<file path="src/rtl/bin_to_bcd_conv.sv">
// -----------------------------------------------------------------------------
// bin_to_bcd_conv
//
// Converts a BIN_W-bit unsigned or two's-complement value to DIGITS packed BCD
// digits using shift-and-add-3 (double dabble), one input bit per clock. It
// also reports the sign and the number of significant digits. When BLANK_LZ=1,
// leading-zero digit positions are replaced by 4'hF so that a character
// formatter can skip them directly.
//
// Ports
//   clk          rising-edge clock
//   rst_n        asynchronous active-low reset
//   in_valid     in_data/in_signed valid
//   in_ready     converter idle, accepts input
//   in_data      binary value (BIN_W bits)
//   in_signed    1: in_data is two's complement
//   out_valid    result valid
//   out_ready    consumer accepts result
//   out_bcd      digit k at [4k+3:4k], k=0 least significant
//   out_neg      value was negative
//   out_ndigits  significant digits, 1..DIGITS (zero reports 1)
//
// Handshake: a transfer happens on a rising edge where valid && ready are both
// high. in_ready is high only in IDLE; out_valid is high only in DONE, and
// out_bcd/out_neg/out_ndigits are held stable from the rise of out_valid until
// the edge that completes the output transfer. out_valid never drops without a
// transfer or reset.
//
// Latency: accept on edge E0, BIN_W shift edges, one finish edge; out_valid is
// high BIN_W+1 cycles after acceptance. Issue interval is BIN_W+3 cycles.
// -----------------------------------------------------------------------------
module bin_to_bcd_conv #(
  parameter int unsigned BIN_W    = 32,
  parameter int unsigned DIGITS   = 10,
  parameter bit          BLANK_LZ = 1'b0
) (
  input  logic                         clk,
  input  logic                         rst_n,
  input  logic                         in_valid,
  output logic                         in_ready,
  input  logic [BIN_W-1:0]             in_data,
  input  logic                         in_signed,
  output logic                         out_valid,
  input  logic                         out_ready,
  output logic [4*DIGITS-1:0]          out_bcd,
  output logic                         out_neg,
  output logic [$clog2(DIGITS+1)-1:0]  out_ndigits
);

  localparam int unsigned ACC_W = 4 * DIGITS;
  localparam int unsigned NDW   = $clog2(DIGITS + 1);
  localparam int unsigned CNT_W = $clog2(BIN_W + 1);
  localparam logic [CNT_W-1:0] LAST_BIT = CNT_W'(BIN_W - 1);

  // Parameter legality is checked at elaboration time.
  if (BIN_W < 2 || BIN_W > 64) begin : g_bad_bin_w
    $error("bin_to_bcd_conv: BIN_W must be in 2..64");
  end
  if (DIGITS < ((BIN_W * 1233) >> 12) + 1) begin : g_bad_digits
    $error("bin_to_bcd_conv: DIGITS too small for BIN_W");
  end

  typedef enum logic [1:0] {
    S_IDLE  = 2'd0,
    S_SHIFT = 2'd1,
    S_FIN   = 2'd2,
    S_DONE  = 2'd3
  } state_t;

  state_t             state_q;
  logic               in_ready_q;
  logic               out_valid_q;
  logic [ACC_W-1:0]   acc_q;
  logic [BIN_W-1:0]   shreg_q;
  logic [CNT_W-1:0]   cnt_q;
  logic               neg_q;
  logic [ACC_W-1:0]   out_bcd_q;
  logic               out_neg_q;
  logic [NDW-1:0]     out_ndigits_q;

  logic               neg_d;
  logic [BIN_W-1:0]   mag_d;
  logic [ACC_W-1:0]   acc_adj;
  logic [ACC_W-1:0]   acc_d;
  logic [BIN_W-1:0]   shreg_d;
  logic [NDW-1:0]     ndig_d;
  logic [ACC_W-1:0]   bcd_d;

  // Magnitude of the incoming value. The most negative value negates to
  // itself, which read as unsigned is exactly 2^(BIN_W-1).
  always_comb begin
    neg_d = in_signed & in_data[BIN_W-1];
    mag_d = neg_d ? (~in_data + BIN_W'(1)) : in_data;
  end

  // One double-dabble iteration: add 3 to every digit >= 5, then shift the
  // shift register MSB into digit 0.
  always_comb begin
    acc_adj = acc_q;
    for (int k = 0; k < DIGITS; k++) begin
      if (acc_q[4*k +: 4] >= 4'd5) begin
        acc_adj[4*k +: 4] = acc_q[4*k +: 4] + 4'd3;
      end
    end
    acc_d   = (acc_adj << 1) | ACC_W'(shreg_q[BIN_W-1]);
    shreg_d = shreg_q << 1;
  end

  // Significant-digit count and optional leading-zero blanking. Digit 0 is
  // always significant, so a zero value reports one digit.
  always_comb begin
    ndig_d = NDW'(1);
    for (int k = 1; k < DIGITS; k++) begin
      if (acc_q[4*k +: 4] != 4'd0) begin
        ndig_d = NDW'(k + 1);
      end
    end
    bcd_d = acc_q;
    if (BLANK_LZ) begin
      for (int k = 1; k < DIGITS; k++) begin
        if (k >= int'(ndig_d)) begin
          bcd_d[4*k +: 4] = 4'hF;
        end
      end
    end
  end

  always_ff @(posedge clk or negedge rst_n) begin
    if (!rst_n) begin
      state_q       <= S_IDLE;
      in_ready_q    <= 1'b1;
      out_valid_q   <= 1'b0;
      acc_q         <= '0;
      shreg_q       <= '0;
      cnt_q         <= '0;
      neg_q         <= 1'b0;
      out_bcd_q     <= '0;
      out_neg_q     <= 1'b0;
      out_ndigits_q <= '0;
    end else begin
      case (state_q)
        S_IDLE: begin
          if (in_valid) begin
            neg_q      <= neg_d;
            acc_q      <= '0;
            shreg_q    <= mag_d;
            cnt_q      <= '0;
            in_ready_q <= 1'b0;
            state_q    <= S_SHIFT;
          end
        end
        S_SHIFT: begin
          acc_q   <= acc_d;
          shreg_q <= shreg_d;
          cnt_q   <= cnt_q + CNT_W'(1);
          if (cnt_q == LAST_BIT) begin
            state_q <= S_FIN;
          end
        end
        S_FIN: begin
          out_bcd_q     <= bcd_d;
          out_neg_q     <= neg_q;
          out_ndigits_q <= ndig_d;
          out_valid_q   <= 1'b1;
          state_q       <= S_DONE;
        end
        S_DONE: begin
          if (out_ready) begin
            out_valid_q <= 1'b0;
            in_ready_q  <= 1'b1;
            state_q     <= S_IDLE;
          end
        end
        default: begin
          state_q <= S_IDLE;
        end
      endcase
    end
  end

  assign in_ready    = in_ready_q;
  assign out_valid   = out_valid_q;
  assign out_bcd     = out_bcd_q;
  assign out_neg     = out_neg_q;
  assign out_ndigits = out_ndigits_q;

endmodule

</file>
<file path="config.mk">
export PLATFORM = ihp-sg13g2
export DESIGN_NAME = bin_to_bcd_conv
export DESIGN_NICKNAME = d
export VERILOG_FILES = /design/src/rtl/bin_to_bcd_conv.sv
export SDC_FILE = /design/constraint.sdc
export NUM_CORES = 1
export LEC_CHECK = 0
export BUFFER_PORTS_ARGS = -buffer_cell sg13g2_buf_2
export CAP_MARGIN = 20
export CELL_PAD_IN_SITES_DETAIL_PLACEMENT = 0
export CELL_PAD_IN_SITES_GLOBAL_PLACEMENT = 2
export CORE_MARGIN = 25
export CORE_UTILIZATION = 35
export DETAILED_ROUTE_END_ITERATION = 8
export MAX_ROUTING_LAYER = Metal4
export PLACE_DENSITY = 0.84
export SYNTH_ARGS = -nofsm -noshare
export SYNTH_HDL_FRONTEND = slang
export SYNTH_SLANG_ARGS = --single-unit
export TNS_END_PERCENT = 50
</file>
<file path="constraint.sdc">
create_clock -name clk -period 1.4 [get_ports clk]
set_input_delay 0.28 -clock clk [delete_from_list [all_inputs] [get_ports clk]]
set_output_delay 0.28 -clock clk [all_outputs]
set_load 0.01 [all_outputs]
</file>
==> run summary, run 1 <==
## Run status
- complete, but fails checks — result of the run
- fanout limit — violations in the final reports

## Placed design
- 0.630 — global placement routability congestion
- 17900 um — DP HPWL
- 837 — number of instances in the placed design
- 13200 um^2 — cell area after placement
- 83 — Port Buffers

## Timing
- 0 — number of slew-limit violations in the final report
- 0.809 GHz — Peak Freq
- 1.24 ns — min cycle time layout
- 0.883 — crit share post-route
- 0.282 ns — Worst-Margin Slew
- no — RSZ-0062 raised after global routing
- 0 — number of hold violations in the final report
- 0 — number of failing setup endpoints in the final timing report
- 0.887 — relative slew slack
- 0.0197 ns — Worst Clk Skew
- 1 — pins over their fanout limit

## Detailed routing
- 4 — Pre-antenna DRT Iters
- 23900 um — final wirelength
- 27.0 um — routed wire length per instance
- 12300 um — Metal2 WL
- 0 — number of DRC violations after detailed routing
- 0 — Antenna Violating Nets Remaining
- 5448 — number of vias after detailed routing
- 11400 um — Detail Route Metal3 WL
- 6.15 — DR vias/cell
- 260 um — Metal4 Wirelength
- 185 — initial drt markers

## GRT
- 0.0800 — combined global-route utilization of all metal layers
- 37200 um — first-pass GRT wire length
- 0 — initial antenna violation count
- 0 — global-route congestion overflow total
- 5757 — vias in the first global route
- 17 — largest net degree at the start of global routing

## Clocking
- 0 — Post-CTS Hold Fix Bufs
- 128 — sinks on the clock net
- 0.02 ns — register clock-pin slew on the reported worst setup and hold paths
- 0.38 ns — worst-skew pair later-pin latency
- 3 — Bufs on Longest Clock Path
- sg13g2_buf_8 — clock root buffer
- built — TritonCTS clock tree
- 0 — Setup Fix Bufs, Post-CTS
- 0 — number of cells upsized or downsized after cts
- 49 — CTS buffer count
- 5 — Clock H-tree levels

## Logic synthesis
- 128 — total of flip-flops plus latches after synthesis
- 1 — Synth warnings
- 0.0666 — post-synthesis mux area share
- 0.170 — share of synthesized cell area in and, or, nand and nor gates
- 711 — Post-Synthesis Cells
- 0.0363 — synthesized-area fraction occupied by xor and xnor cells
- 0.523 — part of the Yosys area used for sequential elements
- 12000 um^2 — Syn Std Cell Area
- 16.9 um^2 — synthesized area per cell
- 748 — Net Count, Synth
- 0.147 — share of the synthesized area in compound gates (AO/OA/AOI/OAI)
- 28 — Synth cell types
- simple AND/OR/NAND/NOR gates — dominant combinational cell family by area after synthesis

## Worst setup path
- flip-flop to flip-flop — Critical Setup Path Class
- flip-flop — category of the worst setup path capture point
- 8 — maximum fanout encountered on the critical timing path
- 1.64 ns — required time at the worst-slack endpoint
- flip-flop — Setup crit start kind
- 1.48 ns — arrival time at the worst endpoint

## Floorplanning
- 55300 um^2 — area of the die
- 235 um — chip height
- 0.359 — initial standard-cell utilization of the core
- 235 um — width of the die
- 48 — placement row count
- 84 — Top-Level Pins
- 33400 um^2 — core area
- 0 — well-tap cell count

## Hold path
- primary input to flip-flop — type of the worst min-delay path

## Layout
- 22.4% — area added between synthesis and finish
- 14700 um^2 — fin area
- 925 — nets
- 0.191 — share of final-layout standard cells stronger than drive strength 1
- 1987 — final-layout fill cell count
- 886 — Post-Layout Cell Count
- 0 — count of antenna diodes in the layout

## Pwr
- 3.46 mW — NetSw
- 0.324 — power share of the clock group
- 1280 nW — standby leakage power
- 11.2 mW — internal power
- 0.498 — sequential share of power
- 0.178 — logic gate share of total power
- 0.236 — Net Sw Frac
- 23.1 mV — Max rail drop VDD
- 1000 nW/um^2 — Power Density

## Run
- 0 — max_cap viols

-- final cells by class --
class	count	area, um^2	share of cell area
clock buffers	49	1500	0.102
inverters	35	191	0.0130
multi-input cells	481	5030	0.343
flip-flops and latches	128	6270	0.427
repair buffers	193	1680	0.114
-- state kept, by name, indices dropped and copies added (netlist names) --
register	cells
neg_q	1
state_q	2
shreg_q	32
out_ndigits	4
acc_q	40
cnt_q	6
in_ready	1
out_valid	1
out_bcd	40
out_neg	1
-- cells by family (layout without fill, tap and decap cells) --
kind of cell | after synthesis | after routing
AOI/OAI and AO/OA | 181 | 181
buffers and inverters | 102 | 277
xor gates and xnor gates | 30 | 30
muxes | 44 | 44
DFF | 128 | 128
and+or+nand+nor | 226 | 226
-- worst max-delay path, cell delays in order (launching register included) --
cell and delay (ns):
sg13g2_dfrbpq_1 0.24, sg13g2_buf_2 0.12, sg13g2_nand2b_1 0.10, sg13g2_nor2_1 0.18
sg13g2_buf_1 0.20, sg13g2_nand3b_1 0.11, sg13g2_mux2_1 0.13, sg13g2_nand3_1 0.04
-- cell usage in the layout (no fill, tap or decap) --
cell type	instances
sg13g2_dfrbpq_1	128
sg13g2_buf_2	106
sg13g2_o21ai_1	98
sg13g2_buf_1	78
sg13g2_nand2_1	54
sg13g2_a22oi_1	53
sg13g2_mux2_1	44
sg13g2_nor2_1	39
sg13g2_inv_1	35
sg13g2_buf_8	35
sg13g2_nand3_1	28
sg13g2_nand2b_1	23
sg13g2_nor3_1	23
sg13g2_a21oi_1	23
sg13g2_xor2_1	19
sg13g2_buf_16	16
sg13g2_or2_1	14
sg13g2_xnor2_1	11
sg13g2_nor4_1	10
sg13g2_nand4_1	9
sg13g2_buf_4	7
sg13g2_and3_1	6
sg13g2_or4_1	5
sg13g2_a21o_1	4
sg13g2_nor2b_1	3
sg13g2_nor4_2	3
sg13g2_and2_1	3
sg13g2_nand3b_1	3
sg13g2_a221oi_1	3
sg13g2_nor3_2	2
sg13g2_or3_1	1
-- worst paths after layout --
path / from / to / slack (ns) / cells past startpoint
worst max register to register: state_q[1] / shreg_q[24] / 0.16 / 7
worst min register to register: out_ndigits[2] / out_ndigits[2] / 0.29 / 2
max in group asynchronous: rst_n / out_bcd[5] / 0.77 / 3
worst min-delay path: in_data[29] / shreg_q[29] / 0.15 / 3
min in group asynchronous: rst_n / out_bcd[20] / 0.32 / 2
worst max-delay path: state_q[1] / shreg_q[24] / 0.16 / 7
-- routing by layer --
metal | track usage | share of wire | vias up
Metal5 | - | 0 | -
Metal4 | 0 | 0.011 | 0
Metal1 | - | - | 2947
Metal3 | 0.100 | 0.48 | 58
Metal2 | 0.134 | 0.51 | 2443
-- power groups by stage --
stage,registers [mW],logic [mW],clock network (mW)
6_report,7.33,2.62,4.76
2_1_floorplan,6.98,2.11,0
3_3_place_gp,7.37,2.61,0
4_1_cts,7.34,2.65,4.80
3_5_place_dp,7.38,2.64,0
5_1_grt,7.47,2.98,5.00
-- synth_stat cells --
cell | n | area (um^2)
sg13g2_buf_1 | 63 | 457
sg13g2_nor4_2 | 3 | 65.3
sg13g2_nor2b_1 | 3 | 27.2
sg13g2_xnor2_1 | 11 | 160
sg13g2_nor3_1 | 23 | 209
sg13g2_nand3_1 | 28 | 254
sg13g2_dfrbpq_1 | 128 | 6270
sg13g2_buf_2 | 4 | 36.3
sg13g2_a21oi_1 | 23 | 209
sg13g2_xor2_1 | 19 | 276
sg13g2_nand2b_1 | 23 | 209
sg13g2_nor4_1 | 10 | 109
sg13g2_inv_1 | 35 | 191
sg13g2_and2_1 | 3 | 27.2
sg13g2_or2_1 | 14 | 127
sg13g2_nand4_1 | 9 | 98.0
sg13g2_or4_1 | 5 | 72.6
sg13g2_nor3_2 | 2 | 32.7
sg13g2_a221oi_1 | 3 | 43.5
sg13g2_nand3b_1 | 3 | 38.1
sg13g2_a21o_1 | 4 | 50.8
sg13g2_a22oi_1 | 53 | 575
sg13g2_nand2_1 | 54 | 392
sg13g2_or3_1 | 1 | 12.7
sg13g2_mux2_1 | 44 | 798
sg13g2_o21ai_1 | 98 | 889
sg13g2_nor2_1 | 39 | 283
sg13g2_and3_1 | 6 | 76.2
-- metrics by stage --
step,power (mW),hold WS [ns],utilization,TNS [ns],setup WS [ns]
2_1_floorplan,9.09,0.262,-,0,0.0568
3_3_place_gp,9.99,0.282,0.394,0,0.00307
3_5_place_dp,10.0,0.282,0.394,-0.0677,-0.0234
4_1_cts,14.8,0.133,0.439,0,0.140
5_1_grt,15.4,0.167,0.439,0,0.0159
6_report,14.7,0.153,0.439,0,0.164
Power figures use the tool's default switching activity.
==> run 2: changes to the inputs <==
RECOVER_POWER = 50   (was default)
==> run 2 against run 1 <==
  * The flow still finishes with violations (fanout limit)
  * Fmax is 2.0% lower
  * Design area is 0.24% lower
  * Register-to-register slack worse by 0.03 ns
  * Critical path depth is 2 lower
  * Clock skew hardly changed
  * Routed wire length hardly changed
  * Clock power hardly changed
  * Power hardly changed
  * Flip-flop and latch count stayed put
  * Critical path type unchanged
  * Critical endpoint is now out_bcd[29]
==> run summary, run 2 (same netlist as run 1, synthesis figures left out) <==
## Worst setup path
- flip-flop — Setup crit start kind
- 1.52 ns — arrival time at the worst endpoint
- 8 — maximum fanout encountered on the critical timing path
- 1.66 ns — required time at the worst-slack endpoint
- flip-flop to flip-flop — Critical Setup Path Class
- flip-flop — category of the worst setup path capture point

## Clocking
- 128 — sinks on the clock net
- 49 — CTS buffer count
- 0 — Setup Fix Bufs, Post-CTS
- 0.38 ns — worst-skew pair later-pin latency
- sg13g2_buf_8 — clock root buffer
- 0 — number of cells upsized or downsized after cts
- 0 — Post-CTS Hold Fix Bufs
- 0.02 ns — register clock-pin slew on the reported worst setup and hold paths
- built — TritonCTS clock tree
- 5 — Clock H-tree levels
- 3 — Bufs on Longest Clock Path

## Pwr
- 0.324 — power share of the clock group
- 14.7 mW — Design Power
- 11.2 mW — internal power
- 23.3 mV — Max rail drop VDD
- 1280 nW — standby leakage power
- 0.236 — Net Sw Frac
- 0.178 — logic gate share of total power
- 0.498 — sequential share of power
- 1000 nW/um^2 — Power Density
- 3.47 mW — NetSw

## Floorplanning
- 55300 um^2 — area of the die
- 84 — Top-Level Pins
- 0 — well-tap cell count
- 48 — placement row count
- 33400 um^2 — core area
- 235 um — width of the die
- 0.359 — initial standard-cell utilization of the core
- 235 um — chip height

## GRT
- 17 — largest net degree at the start of global routing
- 0 — global-route congestion overflow total
- 0 — initial antenna violation count
- 5757 — vias in the first global route
- 37200 um — first-pass GRT wire length
- 0.0800 — combined global-route utilization of all metal layers

## Timing
- 0.901 — crit share post-route
- 0 — number of slew-limit violations in the final report
- 0.793 GHz — Peak Freq
- 0.279 ns — Worst-Margin Slew
- no — RSZ-0062 raised after global routing
- 0.0195 ns — Worst Clk Skew
- 0.153 ns — final-layout worst hold slack
- 0 — number of hold violations in the final report
- 0.889 — relative slew slack
- 1 — pins over their fanout limit
- 1.26 ns — min cycle time layout
- 0.139 ns — setup ws final
- 0 — number of failing setup endpoints in the final timing report

## Placed design
- 0.630 — global placement routability congestion
- 17900 um — DP HPWL
- 83 — Port Buffers
- 13200 um^2 — cell area after placement
- -0.0234 ns — worst slack at placement

## Detailed routing
- 192 — initial drt markers
- 27.0 um — routed wire length per instance
- 6.15 — DR vias/cell
- 5445 — number of vias after detailed routing
- 0 — Antenna Violating Nets Remaining
- 4 — Pre-antenna DRT Iters
- 23900 um — final wirelength
- 0 — number of DRC violations after detailed routing

## Run status
- fanout limit — violations in the final reports
- complete, but fails checks — result of the run

## Layout
- sg13g2_dfrbpq_1 — most common cell after layout, fill and taps aside
- 0 — count of antenna diodes in the layout
- 925 — nets
- 0.176 — share of final-layout standard cells stronger than drive strength 1
- 0.438 — Post-Route Utilization
- 6270 um^2 — Storage cell area
- 22.1% — area added between synthesis and finish
- 1993 — final-layout fill cell count
- 128 x sg13g2_dfrbpq_1, 98 x sg13g2_o21ai_1, 95 x sg13g2_buf_2 — commonest cells after routing, fill and taps aside
- 14600 um^2 — fin area
- 5030 um^2 — area of combinational cells with multiple inputs

## Run
- 0 — max_cap viols

## Hold path
- primary input to flip-flop — type of the worst min-delay path

## run 2: cell types whose count changed in the layout (fill, tap and decap cells not counted)
cell | before | now
sg13g2_buf_2 | 106 | 95
sg13g2_buf_1 | 78 | 91
sg13g2_buf_4 | 7 | 5
## run 2: final timing paths
path / to / slack, ns / cells past startpoint / start
setup / recovery: out_bcd[29] / 0.14 / 5 / state_q[0]
hold / removal: shreg_q[29] / 0.15 / 3 / in_data[29]
setup reg to reg: out_bcd[29] / 0.14 / 5 / state_q[0]
hold reg to reg: out_ndigits[2] / 0.29 / 2 / out_ndigits[2]
max in group asynchronous: shreg_q[27] / 0.58 / 3 / rst_n
min in group asynchronous: acc_q[30] / 0.42 / 2 / rst_n
## run 2: final cells by class
type                       instances  area share
clock buffer                      49       0.103
inverter                          35      0.0130
multi-input combinational        481       0.344
sequential                       128       0.428
timing repair buffer             193       0.112
## run 2: power groups by stage
stage                     Sequential, mW  Combinational, mW  Clock [mW]
final                               7.33               2.62        4.76
after global routing                7.47               2.97        5.00
after CTS                           7.34               2.65        4.80
after detailed placement            7.38               2.64           0
after global placement              7.37               2.61           0
after floorplan                     6.98               2.11           0
## run 2: per-stage QoR
stage	setup TNS [ns]	cells
4_1_cts	0	886
3_3_place_gp	0	837
2_1_floorplan	0	711
5_1_grt	0	886
3_5_place_dp	-0.0677	837
6_report	0	886
## run 2: per-layer routing
layer | routed length, um | track usage | vias to the layer above
Metal5 | 0 | - | -
Metal2 | 12300 | 0.134 | 2448
Metal1 | - | - | 2948
Metal4 | 227 | 0 | 0
Metal3 | 11400 | 0.100 | 49
## run 2: critical path, stage by stage (launching register included)
cell and delay (ns):
sg13g2_dfrbpq_1 0.22, sg13g2_nand2b_1 0.11, sg13g2_buf_1 0.23, sg13g2_buf_1 0.23, sg13g2_buf_2 0.19, sg13g2_mux2_1 0.18
==> run 3: changes to the inputs <==
CTS_BUF_LIST = sg13g2_buf_16   (was default)
==> run 3 against run 2 <==
  * Cell count is the same
  * Utilization increased by 2.1 points
  * The flow still finishes with violations (fanout limit)
  * Fmax grew 1.9%
==> run summary, run 3 (same netlist as run 1, synthesis figures left out) <==
## Run status
- complete, but fails checks — result of the run
- fanout limit — violations in the final reports

## Worst setup path
- 0.16 ns — internal reg-to-reg setup slack
- nand2b_1 > buf_1 > buf_1 > buf_2 > mux2_1 — CP Cell Sequence
- flip-flop to flip-flop — Critical Setup Path Class
- 8 — maximum fanout encountered on the critical timing path
- flip-flop — category of the worst setup path capture point
- buffers and inverters — Top Family by Delay on Critical Path
- flip-flop — Setup crit start kind
- 5 — CP Depth
- sg13g2_buf_1 — Critical-path top delay cell
- 3 — worst path buffer plus inverter count
- 1.58 ns — required time at the worst-slack endpoint
- 1.42 ns — arrival time at the worst endpoint
- 5 — Worst R2R Path Depth
- state_q[0] — beginning of the worst register-to-register path
- sg13g2_buf_1 — CP most frequent cell
- 0.23 ns — critical path's largest stage delay
- out_bcd[29] — worst r2r dst

## Pwr
- 0.402 — power share of the clock group
- 12.9 mW — internal power
- 1090 nW/um^2 — Power Density
- 1250 nW — standby leakage power
- 0.440 — sequential share of power
- 0.225 — Net Sw Frac
- 11.8 mV — Max rail drop VDD
- 3.76 mW — NetSw
- 0.157 — logic gate share of total power

## Detailed routing
- 5483 — number of vias after detailed routing
- 6.19 — DR vias/cell
- 212 — initial drt markers
- 24300 um — final wirelength
- 0 — Antenna Violating Nets Remaining
- 0 — number of DRC violations after detailed routing
- 228 um — Metal4 Wirelength
- 11400 um — Detail Route Metal3 WL
- 12600 um — Metal2 WL
- 27.4 um — routed wire length per instance
- 4 — Pre-antenna DRT Iters

## Clocking
- 0 — Post-CTS Hold Fix Bufs
- sg13g2_buf_16 — clock root buffer
- built — TritonCTS clock tree
- 0.30 ns — worst-skew pair later-pin latency
- 3 — Bufs on Longest Clock Path
- 49 — CTS buffer count
- 0.02 ns — register clock-pin slew on the reported worst setup and hold paths
- 0 — number of cells upsized or downsized after cts
- 128 — sinks on the clock net
- 0 — Setup Fix Bufs, Post-CTS
- 5 — Clock H-tree levels

## Layout
- 28.1% — area added between synthesis and finish
- 6270 um^2 — Storage cell area
- sg13g2_dfrbpq_1 — most common cell after layout, fill and taps aside
- 925 — nets
- 886 — Post-Layout Cell Count
- 0.174 — share of final-layout standard cells stronger than drive strength 1
- 15400 um^2 — fin area
- 1934 — final-layout fill cell count
- 128 x sg13g2_dfrbpq_1, 98 x sg13g2_o21ai_1, 93 x sg13g2_buf_2, 93 x sg13g2_buf_1, 54 x sg13g2_nand2_1 — commonest cells after routing, fill and taps aside
- 0 — count of antenna diodes in the layout
- 5030 um^2 — area of combinational cells with multiple inputs

## Placed design
- 0.630 — global placement routability congestion
- 837 — number of instances in the placed design
- 13200 um^2 — cell area after placement
- 83 — Port Buffers
- 17900 um — DP HPWL

## Timing
- 1.24 ns — min cycle time layout
- 0 — number of slew-limit violations in the final report
- 0.295 ns — Worst-Margin Slew
- no — RSZ-0062 raised after global routing
- 0.808 GHz — Peak Freq
- 0 — number of hold violations in the final report
- 1 — pins over their fanout limit
- 0.242 ns — final-layout worst hold slack
- 0 — number of failing setup endpoints in the final timing report
- 0.884 — crit share post-route
- 0 ns — post-route setup TNS
- 0.882 — relative slew slack
- 0.0289 ns — Worst Clk Skew

## GRT
- 0 — global-route congestion overflow total
- 17 — largest net degree at the start of global routing
- 0 — initial antenna violation count
- 37700 um — first-pass GRT wire length
- 5735 — vias in the first global route
- 0.0810 — combined global-route utilization of all metal layers

## Floorplanning
- 33400 um^2 — core area
- 0.359 — initial standard-cell utilization of the core
- 48 — placement row count
- 0 — well-tap cell count
- 55300 um^2 — area of the die
- 235 um — width of the die
- 235 um — chip height
- 84 — Top-Level Pins

## Hold path
- in_data[24] — source of the worst hold timing path
- 3 — Hold Path Stages
- shreg_q[24] — sink of the worst hold path
- primary input to flip-flop — type of the worst min-delay path

## Run
- 0 — max_cap viols

[run 3: cell count changes in the layout (fill, tap and decap cells not counted)]
cell / before / now
sg13g2_buf_1: 91 / 93
sg13g2_buf_16: 16 / 49
sg13g2_buf_2: 95 / 93
sg13g2_buf_8: 35 / 2
[run 3: layout make-up]
type,count,share of cell area
multi-input cells,481,0.328
inverters,35,0.0124
clock buffers,49,0.145
flip-flops and latches,128,0.408
repair buffers,193,0.107
[run 3: per-stage QoR]
step / setup slack [ns] / utilization / power, mW
detailed placement: -0.0234 / 0.394 / 10.0
global placement: 0.00307 / 0.394 / 9.99
finish: 0.162 / 0.459 / 16.7
CTS: 0.140 / 0.460 / 16.8
floorplan: 0.0568 / - / 9.09
global route: 0.0203 / 0.459 / 17.4
[run 3: how the worst max path moves through the flow]
stage	end	from
finish	out_bcd[29]	state_q[0]
global route	shreg_q[24]	state_q[1]
CTS	shreg_q[24]	state_q[1]
detailed placement	shreg_q[29]	in_data[13]
global placement	shreg_q[29]	in_data[13]
floorplan	shreg_q[26]	in_data[13]
[run 3: worst reg2reg max path, stage by stage, from the launching register on]
cell and delay, ns:
sg13g2_dfrbpq_1 0.22, sg13g2_nand2b_1 0.11, sg13g2_buf_1 0.22, sg13g2_buf_1 0.23, sg13g2_buf_2 0.19, sg13g2_mux2_1 0.18
[run 3: power groups by stage]
stage / registers [mW] / logic (mW) / clock network [mW]
floorplan: 6.98 / 2.11 / 0
finish: 7.34 / 2.62 / 6.71
CTS: 7.36 / 2.66 / 6.77
detailed placement: 7.38 / 2.64 / 0
global route: 7.48 / 2.97 / 6.96
global placement: 7.37 / 2.61 / 0
[run 3: metal layers]
layer | part of all wire | GRT usage | up-vias
Metal3 | 0.47 | 0.0994 | 42
Metal2 | 0.52 | 0.139 | 2485
Metal5 | 0 | - | -
Metal1 | - | - | 2956
Metal4 | 0.0094 | 0 | 0
